`config.mk`:
```
export PLATFORM = ihp-sg13g2
export DESIGN_NAME = adder_arbiter_flat
export DESIGN_NICKNAME = d
export VERILOG_FILES = /design/src/rtl/adder_arbiter_if.sv /design/src/rtl/adder_arbiter.sv /design/src/flat_wrapper.sv
export SDC_FILE = /design/constraint.sdc
export NUM_CORES = 1
export LEC_CHECK = 0
export ABC_AREA = 1
export BUFFER_PORTS_ARGS = -buffer_cell sg13g2_buf_4
export CORE_MARGIN = 20
export CORE_UTILIZATION = 43
export CTS_BUF_LIST = sg13g2_buf_16
export CTS_CLUSTER_DIAMETER = 200
export DETAILED_ROUTE_END_ITERATION = 16
export PLACE_DENSITY = 0.69
export SLEW_MARGIN = 40
export SYNTH_ARGS = -nofsm -noshare
export SYNTH_HDL_FRONTEND = slang
export SYNTH_SLANG_ARGS = --single-unit
```
`constraint.sdc`:
```
create_clock -name clk -period 2 [get_ports clk]
set_input_delay 0.2 -clock clk [delete_from_list [all_inputs] [get_ports clk]]
set_output_delay 0.2 -clock clk [all_outputs]
set_load 0.05 [all_outputs]
```
`src/rtl/adder_arbiter_if.sv`:
```
// adder_arbiter_if: handshake bundle between two operand requesters, one result
// consumer and the shared-adder arbiter.
//   req0_*/req1_* : valid/ready operand channels (x, y are 5-bit unsigned)
//   rsp_*         : valid/ready result channel (id, 5-bit sum, carry out)
// Modports: master = requesters/consumer side, slave = arbiter side.
interface adder_arbiter_if;
  logic       req0_valid;
  logic [4:0] req0_x;
  logic [4:0] req0_y;
  logic       req0_ready;
  logic       req1_valid;
  logic [4:0] req1_x;
  logic [4:0] req1_y;
  logic       req1_ready;
  logic       rsp_valid;
  logic       rsp_ready;
  logic       rsp_id;
  logic [4:0] rsp_s;
  logic       rsp_c5;

  modport master (
    output req0_valid, req0_x, req0_y,
    input  req0_ready,
    output req1_valid, req1_x, req1_y,
    input  req1_ready,
    input  rsp_valid, rsp_id, rsp_s, rsp_c5,
    output rsp_ready
  );

  modport slave (
    input  req0_valid, req0_x, req0_y,
    output req0_ready,
    input  req1_valid, req1_x, req1_y,
    output req1_ready,
    output rsp_valid, rsp_id, rsp_s, rsp_c5,
    input  rsp_ready
  );
endinterface

```
`src/rtl/adder_arbiter.sv`:
```
// adder_arbiter: two requesters share one 5-bit adder (carry-in 0). A round-robin
// arbiter grants one requester in IDLE, the operands are summed in EXEC and the
// result is offered in RESP until the consumer takes it (one op per 3 cycles).
// Ports:
//   clk, rst_n : clock, asynchronous active-low reset
//   bus        : adder_arbiter_if.slave (request channels 0/1, response channel)
//   ovf_cnt    : count of delivered results with carry out, wraps at 2^CNT_W
//                (only when ADDER_ARB_OVF_CNT_EN is defined)
// Build option: define ADDER_ARB_OVF_CNT_EN to add the overflow counter.
module adder_arbiter #(
  parameter int unsigned CNT_W = 8
) (
  input logic             clk,
  input logic             rst_n,
  adder_arbiter_if.slave  bus
`ifdef ADDER_ARB_OVF_CNT_EN
  ,
  output logic [CNT_W-1:0] ovf_cnt
`endif
);

  if (CNT_W < 1) begin : g_cnt_w_check
    $error("CNT_W must be at least 1");
  end

  typedef enum logic [1:0] {StIdle, StExec, StResp} state_e;

  state_e     state_q, state_d;
  logic       last_grant_q, last_grant_d;
  logic [4:0] x_q, x_d;
  logic [4:0] y_q, y_d;
  logic       id_q, id_d;
  logic [4:0] s_q, s_d;
  logic       c5_q, c5_d;
  logic       rsp_id_q, rsp_id_d;

  logic grant;
  logic accept;
  logic rsp_fire;

  // Round-robin: a lone requester always wins; on contention the one that did
  // not win last time gets the adder.
  always_comb begin
    grant = bus.req1_valid;
    if (bus.req0_valid && bus.req1_valid) begin
      grant = ~last_grant_q;
    end
  end

  // rst_n gates the readies so nothing looks accepted while reset is held.
  assign accept         = rst_n && (state_q == StIdle) && (bus.req0_valid || bus.req1_valid);
  assign bus.req0_ready = accept && !grant;
  assign bus.req1_ready = accept && grant;
  assign rsp_fire       = (state_q == StResp) && bus.rsp_ready;

  always_comb begin
    state_d      = state_q;
    last_grant_d = last_grant_q;
    x_d          = x_q;
    y_d          = y_q;
    id_d         = id_q;
    s_d          = s_q;
    c5_d         = c5_q;
    rsp_id_d     = rsp_id_q;
    unique case (state_q)
      StIdle: begin
        if (accept) begin
          x_d          = grant ? bus.req1_x : bus.req0_x;
          y_d          = grant ? bus.req1_y : bus.req0_y;
          id_d         = grant;
          last_grant_d = grant;
          state_d      = StExec;
        end
      end
      StExec: begin
        {c5_d, s_d} = {1'b0, x_q} + {1'b0, y_q};
        rsp_id_d    = id_q;
        state_d     = StResp;
      end
      StResp: begin
        if (rsp_fire) begin
          state_d = StIdle;
        end
      end
      default: state_d = StIdle;
    endcase
  end

  always_ff @(posedge clk or negedge rst_n) begin
    if (!rst_n) begin
      state_q      <= StIdle;
      last_grant_q <= 1'b1;
      x_q          <= '0;
      y_q          <= '0;
      id_q         <= 1'b0;
      s_q          <= '0;
      c5_q         <= 1'b0;
      rsp_id_q     <= 1'b0;
    end else begin
      state_q      <= state_d;
      last_grant_q <= last_grant_d;
      x_q          <= x_d;
      y_q          <= y_d;
      id_q         <= id_d;
      s_q          <= s_d;
      c5_q         <= c5_d;
      rsp_id_q     <= rsp_id_d;
    end
  end

  assign bus.rsp_valid = (state_q == StResp);
  assign bus.rsp_id    = rsp_id_q;
  assign bus.rsp_s     = s_q;
  assign bus.rsp_c5    = c5_q;

`ifdef ADDER_ARB_OVF_CNT_EN
  logic [CNT_W-1:0] ovf_q;

  always_ff @(posedge clk or negedge rst_n) begin
    if (!rst_n) begin
      ovf_q <= '0;
    end else if (rsp_fire && c5_q) begin
      ovf_q <= ovf_q + CNT_W'(1);
    end
  end

  assign ovf_cnt = ovf_q;
`endif

endmodule

```
`src/flat_wrapper.sv`:
```
// flat-port wrapper written by rule: the top's interface ports become plain ports
module adder_arbiter_flat 
#(
  parameter int unsigned CNT_W = 8
)
  (clk, rst_n, bus_req0_valid, bus_req0_x, bus_req0_y, bus_req0_ready, bus_req1_valid, bus_req1_x, bus_req1_y, bus_req1_ready, bus_rsp_valid, bus_rsp_id, bus_rsp_s, bus_rsp_c5, bus_rsp_ready);
  adder_arbiter_if bus_i ();
  input logic clk;
  input logic rst_n;
  input wire logic [$bits(bus_i.req0_valid)-1:0] bus_req0_valid;
  input wire logic [$bits(bus_i.req0_x)-1:0] bus_req0_x;
  input wire logic [$bits(bus_i.req0_y)-1:0] bus_req0_y;
  output wire logic [$bits(bus_i.req0_ready)-1:0] bus_req0_ready;
  input wire logic [$bits(bus_i.req1_valid)-1:0] bus_req1_valid;
  input wire logic [$bits(bus_i.req1_x)-1:0] bus_req1_x;
  input wire logic [$bits(bus_i.req1_y)-1:0] bus_req1_y;
  output wire logic [$bits(bus_i.req1_ready)-1:0] bus_req1_ready;
  output wire logic [$bits(bus_i.rsp_valid)-1:0] bus_rsp_valid;
  output wire logic [$bits(bus_i.rsp_id)-1:0] bus_rsp_id;
  output wire logic [$bits(bus_i.rsp_s)-1:0] bus_rsp_s;
  output wire logic [$bits(bus_i.rsp_c5)-1:0] bus_rsp_c5;
  input wire logic [$bits(bus_i.rsp_ready)-1:0] bus_rsp_ready;
  assign bus_i.req0_valid = bus_req0_valid;
  assign bus_i.req0_x = bus_req0_x;
  assign bus_i.req0_y = bus_req0_y;
  assign bus_req0_ready = bus_i.req0_ready;
  assign bus_i.req1_valid = bus_req1_valid;
  assign bus_i.req1_x = bus_req1_x;
  assign bus_i.req1_y = bus_req1_y;
  assign bus_req1_ready = bus_i.req1_ready;
  assign bus_rsp_valid = bus_i.rsp_valid;
  assign bus_rsp_id = bus_i.rsp_id;
  assign bus_rsp_s = bus_i.rsp_s;
  assign bus_rsp_c5 = bus_i.rsp_c5;
  assign bus_i.rsp_ready = bus_rsp_ready;
  adder_arbiter #(.CNT_W(CNT_W)) u_core (.clk(clk), .rst_n(rst_n), .bus(bus_i));
endmodule
```
==> results.py, run 1 <==
metrics = {
    "final_layout": {
        "finish.utilization_pct": 62.4,
        "fillerInstances": 239,
        "sequential_cell_area_um2": 1030,
        "mostFrequentLayoutCell": "sg13g2_buf_4",
        "post_layout_nonfiller_instances": 166,
        "postLayoutCellArea_um2": 2670,
        "insertedDiodeCount": 0,
        "final_layout_size_suffix_gt1_share_pct": 36.1,
        "syn_to_final_growth_pct": 37.8,
        "multi_input_area_um2": 798,
        "design.final.nets": 190,
        "mostFrequentLayoutCells": "sg13g2_buf_4, sg13g2_nand2_1, sg13g2_dfrbpq_1",
    },
    "grt": {
        "grtUsagemetal3_pct": 6.92,
        "antenna_found_initial": 0,
        "grt_max_degree": 9,
        "grt_use_total_pct": 5.03,
        "global_route.usage.metal4_pct": 0,
        "grt.metal2_usage_pct": 14.1,
        "gr-max-usage-layer": "Metal2",
        "grt_first_pass_wirelength_um": 6080,
        "via_count_of_the_first_global_routing_pass": 982,
        "grt_remaining_overflow": 0,
    },
    "worst_setup_path": {
        "crit_fanout": 8,
        "path_cells": "nor4_2 -> inv_2 -> nor2_2 -> buf_1 -> buf_4",
        "startpoint_to_endpoint_class_of_the_critical_path": "reg -> out",
        "cp_slowest_stage_delay_ps": 200,
        "worst_path_arrival_time_ps": 1090,
        "timing.critical_path.from_type": "flop",
        "critical-path-slowest-cell": "sg13g2_dfrbpq_1",
        "crit_required_ps": 1800,
        "end_kind": "primary output",
        "timing.reg2reg.setup_slack_ps": 850,
    },
    "place": {
        "port_buffers": 34,
        "place_hpwl_um": 3110,
        "routability_congestion": 0.510,
        "placed_cell_area_um2": 2430,
        "placed_cells": 158,
    },
    "floorplan": {
        "dieArea_um2": 11500,
        "chipWidth_um": 107,
        "initial_core_util_pct": 45.3,
        "number_of_rows_in_the_core_area": 17,
        "core_region_area_um2": 4290,
        "tapCellCount": 0,
        "io-pin-count": 35,
        "floorplan.die.height_um": 107,
    },
    "sta": {
        "worst_clock_skew_ps": 0.934,
        "final.hold.worst_slack_ps": 246,
        "unrepaired_setup_endpoints_after_global_routing": "no",
        "fin_tns_setup_ps": 0,
        "final_period_minus_worst_setup_slack_ps": 1290,
        "final-hold-violation-count": 0,
        "timing.max_slew.rel_slack_pct": 91.3,
        "maxSlewViolCount": 0,
        "max_slew.worst_pin.slew_ps": 219,
        "max_fanout_violation_count": 0,
        "finalCritPeriodShare_pct": 64.6,
        "timing.fmax_mhz": 774,
        "timing.final.setup_violations": 0,
    },
    "route": {
        "drc": 0,
        "routed_via_density": 5.28,
        "num_vias": 877,
        "drtIter0Drc": 36,
        "final_antenna_net_count": 0,
        "routed_wire_length_per_instance_um": 23.1,
        "route.final.wire_length_um": 3840,
        "detailedRoute.firstPassIterationCount": 3,
    },
    "synthesis": {
        "post_synth_instance_area_um2": 1940,
        "synth-seq-area-share_pct": 53.0,
        "yosys.area_share.simple_pct": 30.4,
        "post_synthesis_compound_gate_area_fraction_pct": 6.26,
        "synth_xor_xnor_area_share_pct": 4.49,
        "synth.net_count": 146,
        "post_synth_num_cell_types": 20,
        "ys.warnings.count": 1,
        "yosys_register_bits": 21,
        "synth_comb_area_leader": "simple AND/OR/NAND/NOR gates",
        "muxShareOfSynthArea_pct": 0,
        "synth_cells": 121,
        "avgSynthCellArea_um2": 16.0,
    },
    "run_status": {
        "outcome": "completed",
    },
    "clock_tree": {
        "cts-htree-levels": 2,
        "cts.reportedPaths.clkPinSlew_ps": 20,
        "cts_hold_buffers": 0,
        "cts_tree": "done",
        "cts_buffers": 5,
        "clock-root-buffer": "sg13g2_buf_16",
        "cts_post_setup_buffers_inserted": 0,
        "insertion_delay_ps": 130,
        "cts-root-to-sink-buffers": 2,
        "cts-resized-gates": 0,
        "cts.sinks": 21,
    },
    "power": {
        "ir_worst_vdd_uv": 4400,
        "leakage_nw": 120,
        "power_density_nw_per_um2": 736,
    },
    "job": {
        "count_of_max_cap_constraint_violations": 0,
    },
    "min_path": {
        "timing.hold.worst.class": "in -> reg",
    },
}
==> cell type report <==
class,count,share of cell area (%)
clock buffers,5,8.48
clock inverters,3,0.611
inverters,11,2.51
multi-input cells,86,29.9
flip-flops and latches,21,38.5
repair buffers,40,20.1
==> worst paths after layout <==
kind	start	to	depth (start not counted)
hold reg to reg	u_core.state_q[1]$_DFFE_PN0P_	u_core.state_q[0]$_DFFE_PN0P_	1
setup / recovery	u_core.state_q[0]$_DFFE_PN0P_	bus_req0_ready	5
min in group asynchronous	rst_n	u_core.last_grant_q$_DFFE_PN1P_	1
setup reg to reg	u_core.state_q[0]$_DFFE_PN0P_	u_core.y_q[2]$_DFFE_PN0P_	6
max in group asynchronous	rst_n	u_core.bus.rsp_s[1]$_DFFE_PN0P_	2
hold / removal	bus_req0_y[4]	u_core.y_q[4]$_DFFE_PN0P_	3
==> per-stage QoR <==
step	total power, mW	worst slack (ps)
final	1.97	709
after global routing	2.06	625
after CTS	1.98	707
after detailed placement	1.47	729
after global placement	1.46	804
after floorplan	1.28	1140
==> sequential cells by signal, indices dropped and copies added, names as in the netlist <==
| signal | count |
|---|---|
| u_core.state_q | 2 |
| u_core.last_grant_q | 1 |
| u_core.id_q | 1 |
| u_core.bus.rsp_c5 | 1 |
| u_core.x_q | 5 |
| u_core.bus.rsp_s | 5 |
| u_core.y_q | 5 |
| u_core.bus.rsp_id | 1 |
==> kinds of logic after synthesis <==
group                  after synthesis
AND/OR/NAND/NOR                     67
flip-flops                          21
buffers and inverters               14
AO/OA/AOI/OAI                       13
XOR/XNOR                             6
==> per-layer routing <==
layer,routed length [um],vias to the layer above
Metal1,-,490
Metal2,2340,385
Metal3,1490,2
Metal4,10,0
Metal5,0,-
==> critical path, delay by kind of cell (launching register included) <==
family	cells	cell delay [ps]
buffers and inverters	3	460
flip-flops	1	200
AND/OR/NAND/NOR	2	300
==> synth_stat cells (all sizes together) <==
cell,count,area [um2]
nand2b,2,18.1
nor2b,1,12.7
a22oi,2,21.7
dfrbpq,21,1030
xnor2,3,43.5
xor2,3,43.5
nor4,1,21.8
a21oi,6,54.4
buf,3,47.2
nand2,45,385
inv,11,67.1
o21ai,5,45.4
nand3,10,90.7
nor2,8,61.7
==> report_power, final <==
group          total, mW  switching [mW]  internal (mW)
Sequential         0.895          0.0816          0.813
Clock              0.498           0.130          0.368
Combinational      0.575           0.337          0.238
Total               1.97           0.548           1.42
(Power assumes the default switching activity.)
==> run 2: changes to the inputs <==
--- a/config.mk
+++ b/config.mk
@@ -12,7 +12,7 @@
 export CTS_BUF_LIST = sg13g2_buf_16
 export CTS_CLUSTER_DIAMETER = 200
 export DETAILED_ROUTE_END_ITERATION = 16
-export PLACE_DENSITY = 0.69
+export PLACE_DENSITY = 0.72
 export SLEW_MARGIN = 40
 export SYNTH_ARGS = -nofsm -noshare
 export SYNTH_HDL_FRONTEND = slang
==> constraint.sdc (replaced) <==
create_clock -name clk -period 1.05 [get_ports clk]
set_input_delay 0.105 -clock clk [delete_from_list [all_inputs] [get_ports clk]]
set_output_delay 0.105 -clock clk [all_outputs]
set_load 0.05 [all_outputs]
==> run 2 against run 1 <==
Net effect: clock skew hardly changed; count of clock-buffer cells in the layout is the same; largest power group unchanged; sequential cell count unchanged; die area stayed put.
==> results.py, run 2 (synthesis gave the netlist of run 1 again) <==
metrics = {
    "sta": {
        "final.hold.worst_slack_ps": 153,
        "final_period_minus_worst_setup_slack_ps": 993,
        "timing.final.setup_violations": 0,
        "post-route-worst-setup-slack_ps": 56.7,
        "finalCritPeriodShare_pct": 94.6,
        "final-hold-violation-count": 0,
        "timing.max_slew.rel_slack_pct": 90.6,
        "timing.fmax_mhz": 1010,
        "maxSlewViolCount": 0,
        "max_slew.worst_pin.slew_ps": 236,
        "worst_clock_skew_ps": 1.32,
        "max_fanout_violation_count": 0,
    },
    "min_path": {
        "whs_path_depth": 3,
        "timing.hold.worst.class": "in -> reg",
        "timing.hold.worst.start": "bus_req0_y[4]",
    },
    "final_layout": {
        "syn_to_final_growth_pct": 44.2,
        "sequential_cell_area_um2": 1030,
        "mostFrequentLayoutCell": "sg13g2_buf_4",
        "multi_input_area_um2": 798,
        "design.final.nets": 201,
        "mostFrequentLayoutCells": "sg13g2_buf_4, sg13g2_nand2_1, sg13g2_dfrbpq_1",
        "insertedDiodeCount": 0,
        "fillerInstances": 206,
        "final_layout_size_suffix_gt1_share_pct": 36.2,
        "post_layout_nonfiller_instances": 177,
    },
    "clock_tree": {
        "clock-root-buffer": "sg13g2_buf_16",
        "cts_buffers": 5,
        "cts_tree": "done",
        "insertion_delay_ps": 130,
        "cts-root-to-sink-buffers": 2,
        "cts-htree-levels": 2,
        "cts_hold_buffers": 0,
        "cts.reportedPaths.clkPinSlew_ps": 20,
        "cts.sinks": 21,
    },
    "route": {
        "routed_wire_length_per_instance_um": 20.9,
        "drc": 0,
        "routed_via_density": 5.20,
        "final_antenna_net_count": 0,
        "drtIter0Drc": 45,
        "num_vias": 920,
        "detailedRoute.firstPassIterationCount": 4,
        "route.final.wire_length_um": 3710,
    },
    "worst_setup_path": {
        "r2r_cells": 7,
        "crit_fanout": 7,
        "worst_path_arrival_time_ps": 890,
        "end_kind": "primary output",
        "cp-endpoint": "bus_req1_ready",
        "critical_path.startpoint": "u_core.state_q[1]$_DFFE_PN0P_",
        "startpoint_to_endpoint_class_of_the_critical_path": "reg -> out",
        "reg2reg_to": "u_core.x_q[0]$_DFFE_PN0P_",
        "timing.reg2reg.setup_slack_ps": 90,
        "crit-reg2reg-launch": "u_core.state_q[1]$_DFFE_PN0P_",
        "crit_required_ps": 940,
        "timing.critical_path.from_type": "flop",
    },
    "floorplan": {
        "dieArea_um2": 11500,
        "tapCellCount": 0,
        "chipWidth_um": 107,
        "number_of_rows_in_the_core_area": 17,
        "initial_core_util_pct": 45.3,
        "io-pin-count": 35,
        "core_region_area_um2": 4290,
        "floorplan.die.height_um": 107,
    },
    "grt": {
        "grtUsagemetal3_pct": 7.48,
        "grt_max_degree": 9,
        "grt_use_total_pct": 4.91,
        "antenna_found_initial": 0,
        "grt_remaining_overflow": 0,
        "via_count_of_the_first_global_routing_pass": 1003,
        "grt_first_pass_wirelength_um": 6000,
        "grt.metal2_usage_pct": 12.8,
        "gr-max-usage-layer": "Metal2",
        "global_route.usage.metal4_pct": 0,
    },
    "place": {
        "placed_cells": 159,
        "place_hpwl_um": 2950,
        "detailedPlace.worstSlack_ps": 70.5,
        "port_buffers": 34,
        "routability_congestion": 0.513,
    },
    "power": {
        "power.clock.fraction_pct": 25.2,
        "power_frac_seq_pct": 45.0,
        "power_density_nw_per_um2": 1340,
        "cell_internal_pwr_mw": 2.74,
        "p_comb_share_pct": 29.8,
        "ir_worst_vdd_uv": 7520,
        "leakage_nw": 120,
        "power_switching_share_pct": 27.3,
        "total_switching_power_mw": 1.03,
    },
    "job": {
        "count_of_max_cap_constraint_violations": 0,
    },
    "run_status": {
        "outcome": "completed",
    },
}
==> run 2: layout make-up <==
cell class	instances	area share (%)
Sequential cell	21	36.8
Multi-Input combinational cell	86	28.5
Timing Repair Buffer	51	23.6
Clock buffer	5	8.10
Inverter	11	2.40
Clock inverter	3	0.583
==> run 2: what timing repair did <==
action	CTS	global route
setup buffers	3	7
pin swaps	0	2
endpoints found under the setup margin	2	11
gates resized for setup	2	3
gates cloned	0	0
==> run 2: worst max-delay path, cell delays in order (launching register included) <==
cell and delay, ps:
sg13g2_dfrbpq_1 180, sg13g2_nor4_2 170, sg13g2_inv_2 80, sg13g2_nor2b_2 90
sg13g2_buf_8 100, sg13g2_buf_4 120
==> run 2: worst min-delay path by stage <==
stage	end	slack [ps]
after floorplan	u_core.bus.rsp_c5$_DFFE_PN0P_	200
after global placement	u_core.state_q[0]$_DFFE_PN0P_	270
after detailed placement	u_core.state_q[0]$_DFFE_PN0P_	270
after CTS	u_core.y_q[4]$_DFFE_PN0P_	150
after global routing	u_core.y_q[4]$_DFFE_PN0P_	150
final	u_core.y_q[4]$_DFFE_PN0P_	150
==> run 2: power by group through the flow <==
stage,Combinational (mW),Sequential [mW],Clock (mW)
global placement,1.08,1.69,0
global route,1.23,1.72,1.00
floorplan,0.565,1.87,0
detailed placement,1.09,1.70,0
finish,1.12,1.69,0.950
CTS,1.11,1.70,0.964
==> run 2: per-layer routing <==
| layer | wire (um) | up-vias |
|---|---|---|
| Metal2 | 2110 | 401 |
| Metal3 | 1580 | 4 |
| Metal5 | 0 | - |
| Metal1 | - | 515 |
| Metal4 | 12 | 0 |
==> run 2: metrics by stage <==
step	TNS (ps)	utilization [%]	area (um2)	power, mW
floorplan	0	-	1940	2.43
global placement	0	57.3	2460	2.77
detailed placement	0	57.3	2460	2.79
global route	-14.7	65.3	2800	3.95
CTS	0	63.8	2740	3.77
finish	0	65.3	2800	3.76
==> run 3: changes to the inputs <==
--- a/config.mk
+++ b/config.mk
@@ -5,14 +5,15 @@
 export SDC_FILE = /design/constraint.sdc
 export NUM_CORES = 1
 export LEC_CHECK = 0
-export ABC_AREA = 1
 export BUFFER_PORTS_ARGS = -buffer_cell sg13g2_buf_4
+export CAP_MARGIN = 25
+export CORE_ASPECT_RATIO = 1.1
 export CORE_MARGIN = 20
 export CORE_UTILIZATION = 43
 export CTS_BUF_LIST = sg13g2_buf_16
 export CTS_CLUSTER_DIAMETER = 200
 export DETAILED_ROUTE_END_ITERATION = 16
-export PLACE_DENSITY = 0.72
+export PLACE_DENSITY = 0.71
 export SLEW_MARGIN = 40
 export SYNTH_ARGS = -nofsm -noshare
 export SYNTH_HDL_FRONTEND = slang
==> run 3 against run 2 <==
Net effect: critical path depth unchanged; hold slack improved by 23 ps; core utilization down 2.7 points; sequential cell count did not move; worst setup slack better by 3.1 ps; final cell count down 16%; register-to-register slack hardly changed; die area up 1.9%; largest power group unchanged.
==> results.py, run 3 <==
metrics = {
    "run_status": {
        "outcome": "completed",
    },
    "grt": {
        "grt_use_total_pct": 4.43,
        "grtUsagemetal3_pct": 6.27,
        "grt_max_degree": 9,
        "grt_first_pass_wirelength_um": 5340,
        "global_route.usage.metal4_pct": 0,
        "via_count_of_the_first_global_routing_pass": 833,
        "gr-max-usage-layer": "Metal2",
        "antenna_found_initial": 0,
        "grt_remaining_overflow": 0,
        "grt.metal2_usage_pct": 12.3,
    },
    "place": {
        "placed_cells": 140,
        "routability_congestion": 0.523,
        "port_buffers": 34,
        "place_hpwl_um": 2810,
    },
    "final_layout": {
        "mostFrequentLayoutCells": "sg13g2_buf_4, sg13g2_mux2_1, sg13g2_dfrbpq_1",
        "multi_input_area_um2": 889,
        "syn_to_final_growth_pct": 38.1,
        "design.final.nets": 173,
        "fillerInstances": 221,
        "post_layout_nonfiller_instances": 149,
        "final_layout_size_suffix_gt1_share_pct": 32.2,
        "finish.utilization_pct": 62.6,
        "mostFrequentLayoutCell": "sg13g2_buf_4",
        "insertedDiodeCount": 0,
        "sequential_cell_area_um2": 1030,
    },
    "sta": {
        "maxSlewViolCount": 0,
        "finalCritPeriodShare_pct": 94.3,
        "final_period_minus_worst_setup_slack_ps": 990,
        "worst_clock_skew_ps": 1.23,
        "max_slew.worst_pin.slew_ps": 228,
        "timing.max_slew.rel_slack_pct": 90.9,
        "max_fanout_violation_count": 0,
        "unrepaired_setup_endpoints_after_global_routing": "no",
        "fin_tns_setup_ps": 0,
        "timing.fmax_mhz": 1010,
        "final-hold-violation-count": 0,
        "timing.final.setup_violations": 0,
    },
    "clock_tree": {
        "cts_hold_buffers": 0,
        "cts-htree-levels": 2,
        "insertion_delay_ps": 130,
        "cts.reportedPaths.clkPinSlew_ps": 20,
        "clock-root-buffer": "sg13g2_buf_16",
        "cts_tree": "done",
        "cts.sinks": 21,
        "cts_buffers": 5,
        "cts-root-to-sink-buffers": 2,
    },
    "worst_setup_path": {
        "end_kind": "primary output",
        "timing.critical_path.from_type": "flop",
        "reg2reg_to": "u_core.bus.rsp_c5$_DFFE_PN0P_",
        "startpoint_to_endpoint_class_of_the_critical_path": "reg -> out",
        "r2r_cells": 5,
        "worst_path_arrival_time_ps": 890,
        "crit-reg2reg-launch": "u_core.y_q[1]$_DFFE_PN0P_",
        "path_cells": "o21ai_1 -> buf_2 -> buf_4 -> and2_1 -> buf_4",
        "critical_path.startpoint": "u_core.last_grant_q$_DFFE_PN1P_",
        "crit_fanout": 8,
        "timing.reg2reg.setup_slack_ps": 80,
        "crit_required_ps": 940,
        "critical-path-slowest-cell": "sg13g2_dfrbpq_1",
        "cp_slowest_stage_delay_ps": 170,
        "crit_path_frequent_cell": "sg13g2_buf_4",
    },
    "power": {
        "power_density_nw_per_um2": 1400,
        "ir_worst_vdd_uv": 10100,
        "leakage_nw": 128,
    },
    "synthesis": {
        "synth.net_count": 127,
        "yosys_register_bits": 21,
        "count_leader_synth": "sg13g2_dfrbpq_1",
        "largest_area_contributor_in_the_synthesized_netlist": "sg13g2_dfrbpq_1",
        "yosys-top-cells-count": "sg13g2_dfrbpq_1, sg13g2_mux2_1, sg13g2_nand2_1, sg13g2_o21ai_1, sg13g2_xnor2_1",
        "ys.warnings.count": 1,
        "synth-seq-area-share_pct": 51.5,
        "post_synth_num_cell_types": 24,
        "post_synth_instance_area_um2": 2000,
        "synth_cells": 102,
        "dominantRegCellSynth": "sg13g2_dfrbpq_1",
        "yosys.area.top_type_share_pct": 51.5,
        "post_synth_main_area_contributors": "sg13g2_dfrbpq_1, sg13g2_mux2_1, sg13g2_xnor2_1, sg13g2_nand2_1, sg13g2_o21ai_1",
        "avgSynthCellArea_um2": 19.6,
    },
    "floorplan": {
        "number_of_rows_in_the_core_area": 18,
        "core_region_area_um2": 4410,
        "io-pin-count": 35,
        "floorplan.die.height_um": 111,
        "dieArea_um2": 11700,
        "initial_core_util_pct": 45.3,
        "chipWidth_um": 105,
        "tapCellCount": 0,
    },
    "job": {
        "count_of_max_cap_constraint_violations": 0,
    },
    "route": {
        "routed_wire_length_per_instance_um": 22.6,
        "num_vias": 776,
        "drc": 0,
        "route.final.wire_length_um": 3370,
        "detailedRoute.firstPassIterationCount": 3,
        "drtIter0Drc": 25,
        "routed_via_density": 5.21,
        "final_antenna_net_count": 0,
    },
    "min_path": {
        "timing.hold.worst.class": "in -> async",
    },
}
[run 3: worst max path at each step]
| stage | slack, ps | endpoint |
|---|---|---|
| 3_5_place_dp | 80 | u_core.bus.rsp_c5$_DFFE_PN0P_ |
| 6_report | 60 | bus_req0_ready |
| 4_1_cts | 30 | bus_req1_ready |
| 2_1_floorplan | 90 | u_core.id_q$_DFFE_PN0P_ |
| 5_1_grt | 1 | bus_req1_ready |
| 3_3_place_gp | 110 | u_core.bus.rsp_c5$_DFFE_PN0P_ |
[run 3: power by group]
| group | internal (mW) | total [mW] | switching [mW] |
|---|---|---|---|
| clock | 0.701 | 0.946 | 0.245 |
| combinational | 0.589 | 1.16 | 0.574 |
| sequential | 1.57 | 1.76 | 0.191 |
| total | 2.86 | 3.87 | 1.01 |
[run 3: area by class of cell]
cell class | instances | share of cell area [%]
Sequential cell | 21 | 37.3
Multi-Input combinational cell | 72 | 32.2
Timing Repair Buffer | 42 | 20.4
Inverter | 6 | 1.25
Clock buffer | 5 | 8.22
Clock inverter | 3 | 0.592
[run 3: metrics by stage]
stage               worst slack (ps)  total power, mW  hold WS (ps)  area (um2)
floorplan                       89.1             2.57           202        2000
global placement                 108             2.89           275        2510
detailed placement              81.6             2.93           282        2510
CTS                             30.3             3.89           170        2750
global route                    1.34             4.06           174        2760
finish                          59.8             3.87           176        2760
[run 3: what timing repair did]
item	in CTS	in global routing
setup endpoints to repair	0	3
gates resized for setup	0	1
setup buffers	0	1
[run 3: critical path, delay by kind of cell, from the launching register on]
family / cells / cell delay, ps
AOI/OAI and AO/OA: 1 / 90
buffers and inverters: 3 / 390
and+or+nand+nor: 1 / 100
DFF: 1 / 170
[run 3: logic make-up after synthesis]
| family | Yosys count | synth area share, % |
|---|---|---|
| AO/OA/AOI/OAI | 12 | 5.81 |
| XOR/XNOR | 8 | 5.81 |
| buffers and inverters | 9 | 4.00 |
| flip-flops | 21 | 51.5 |
| multiplexers | 21 | 19.2 |
| AND/OR/NAND/NOR | 31 | 13.7 |
[run 3: metal layers]
metal / wire [um] / vias to the layer above
Metal5: 0 / -
Metal3: 1340 / 4
Metal4: 47 / 0
Metal1: - / 457
Metal2: 1980 / 315
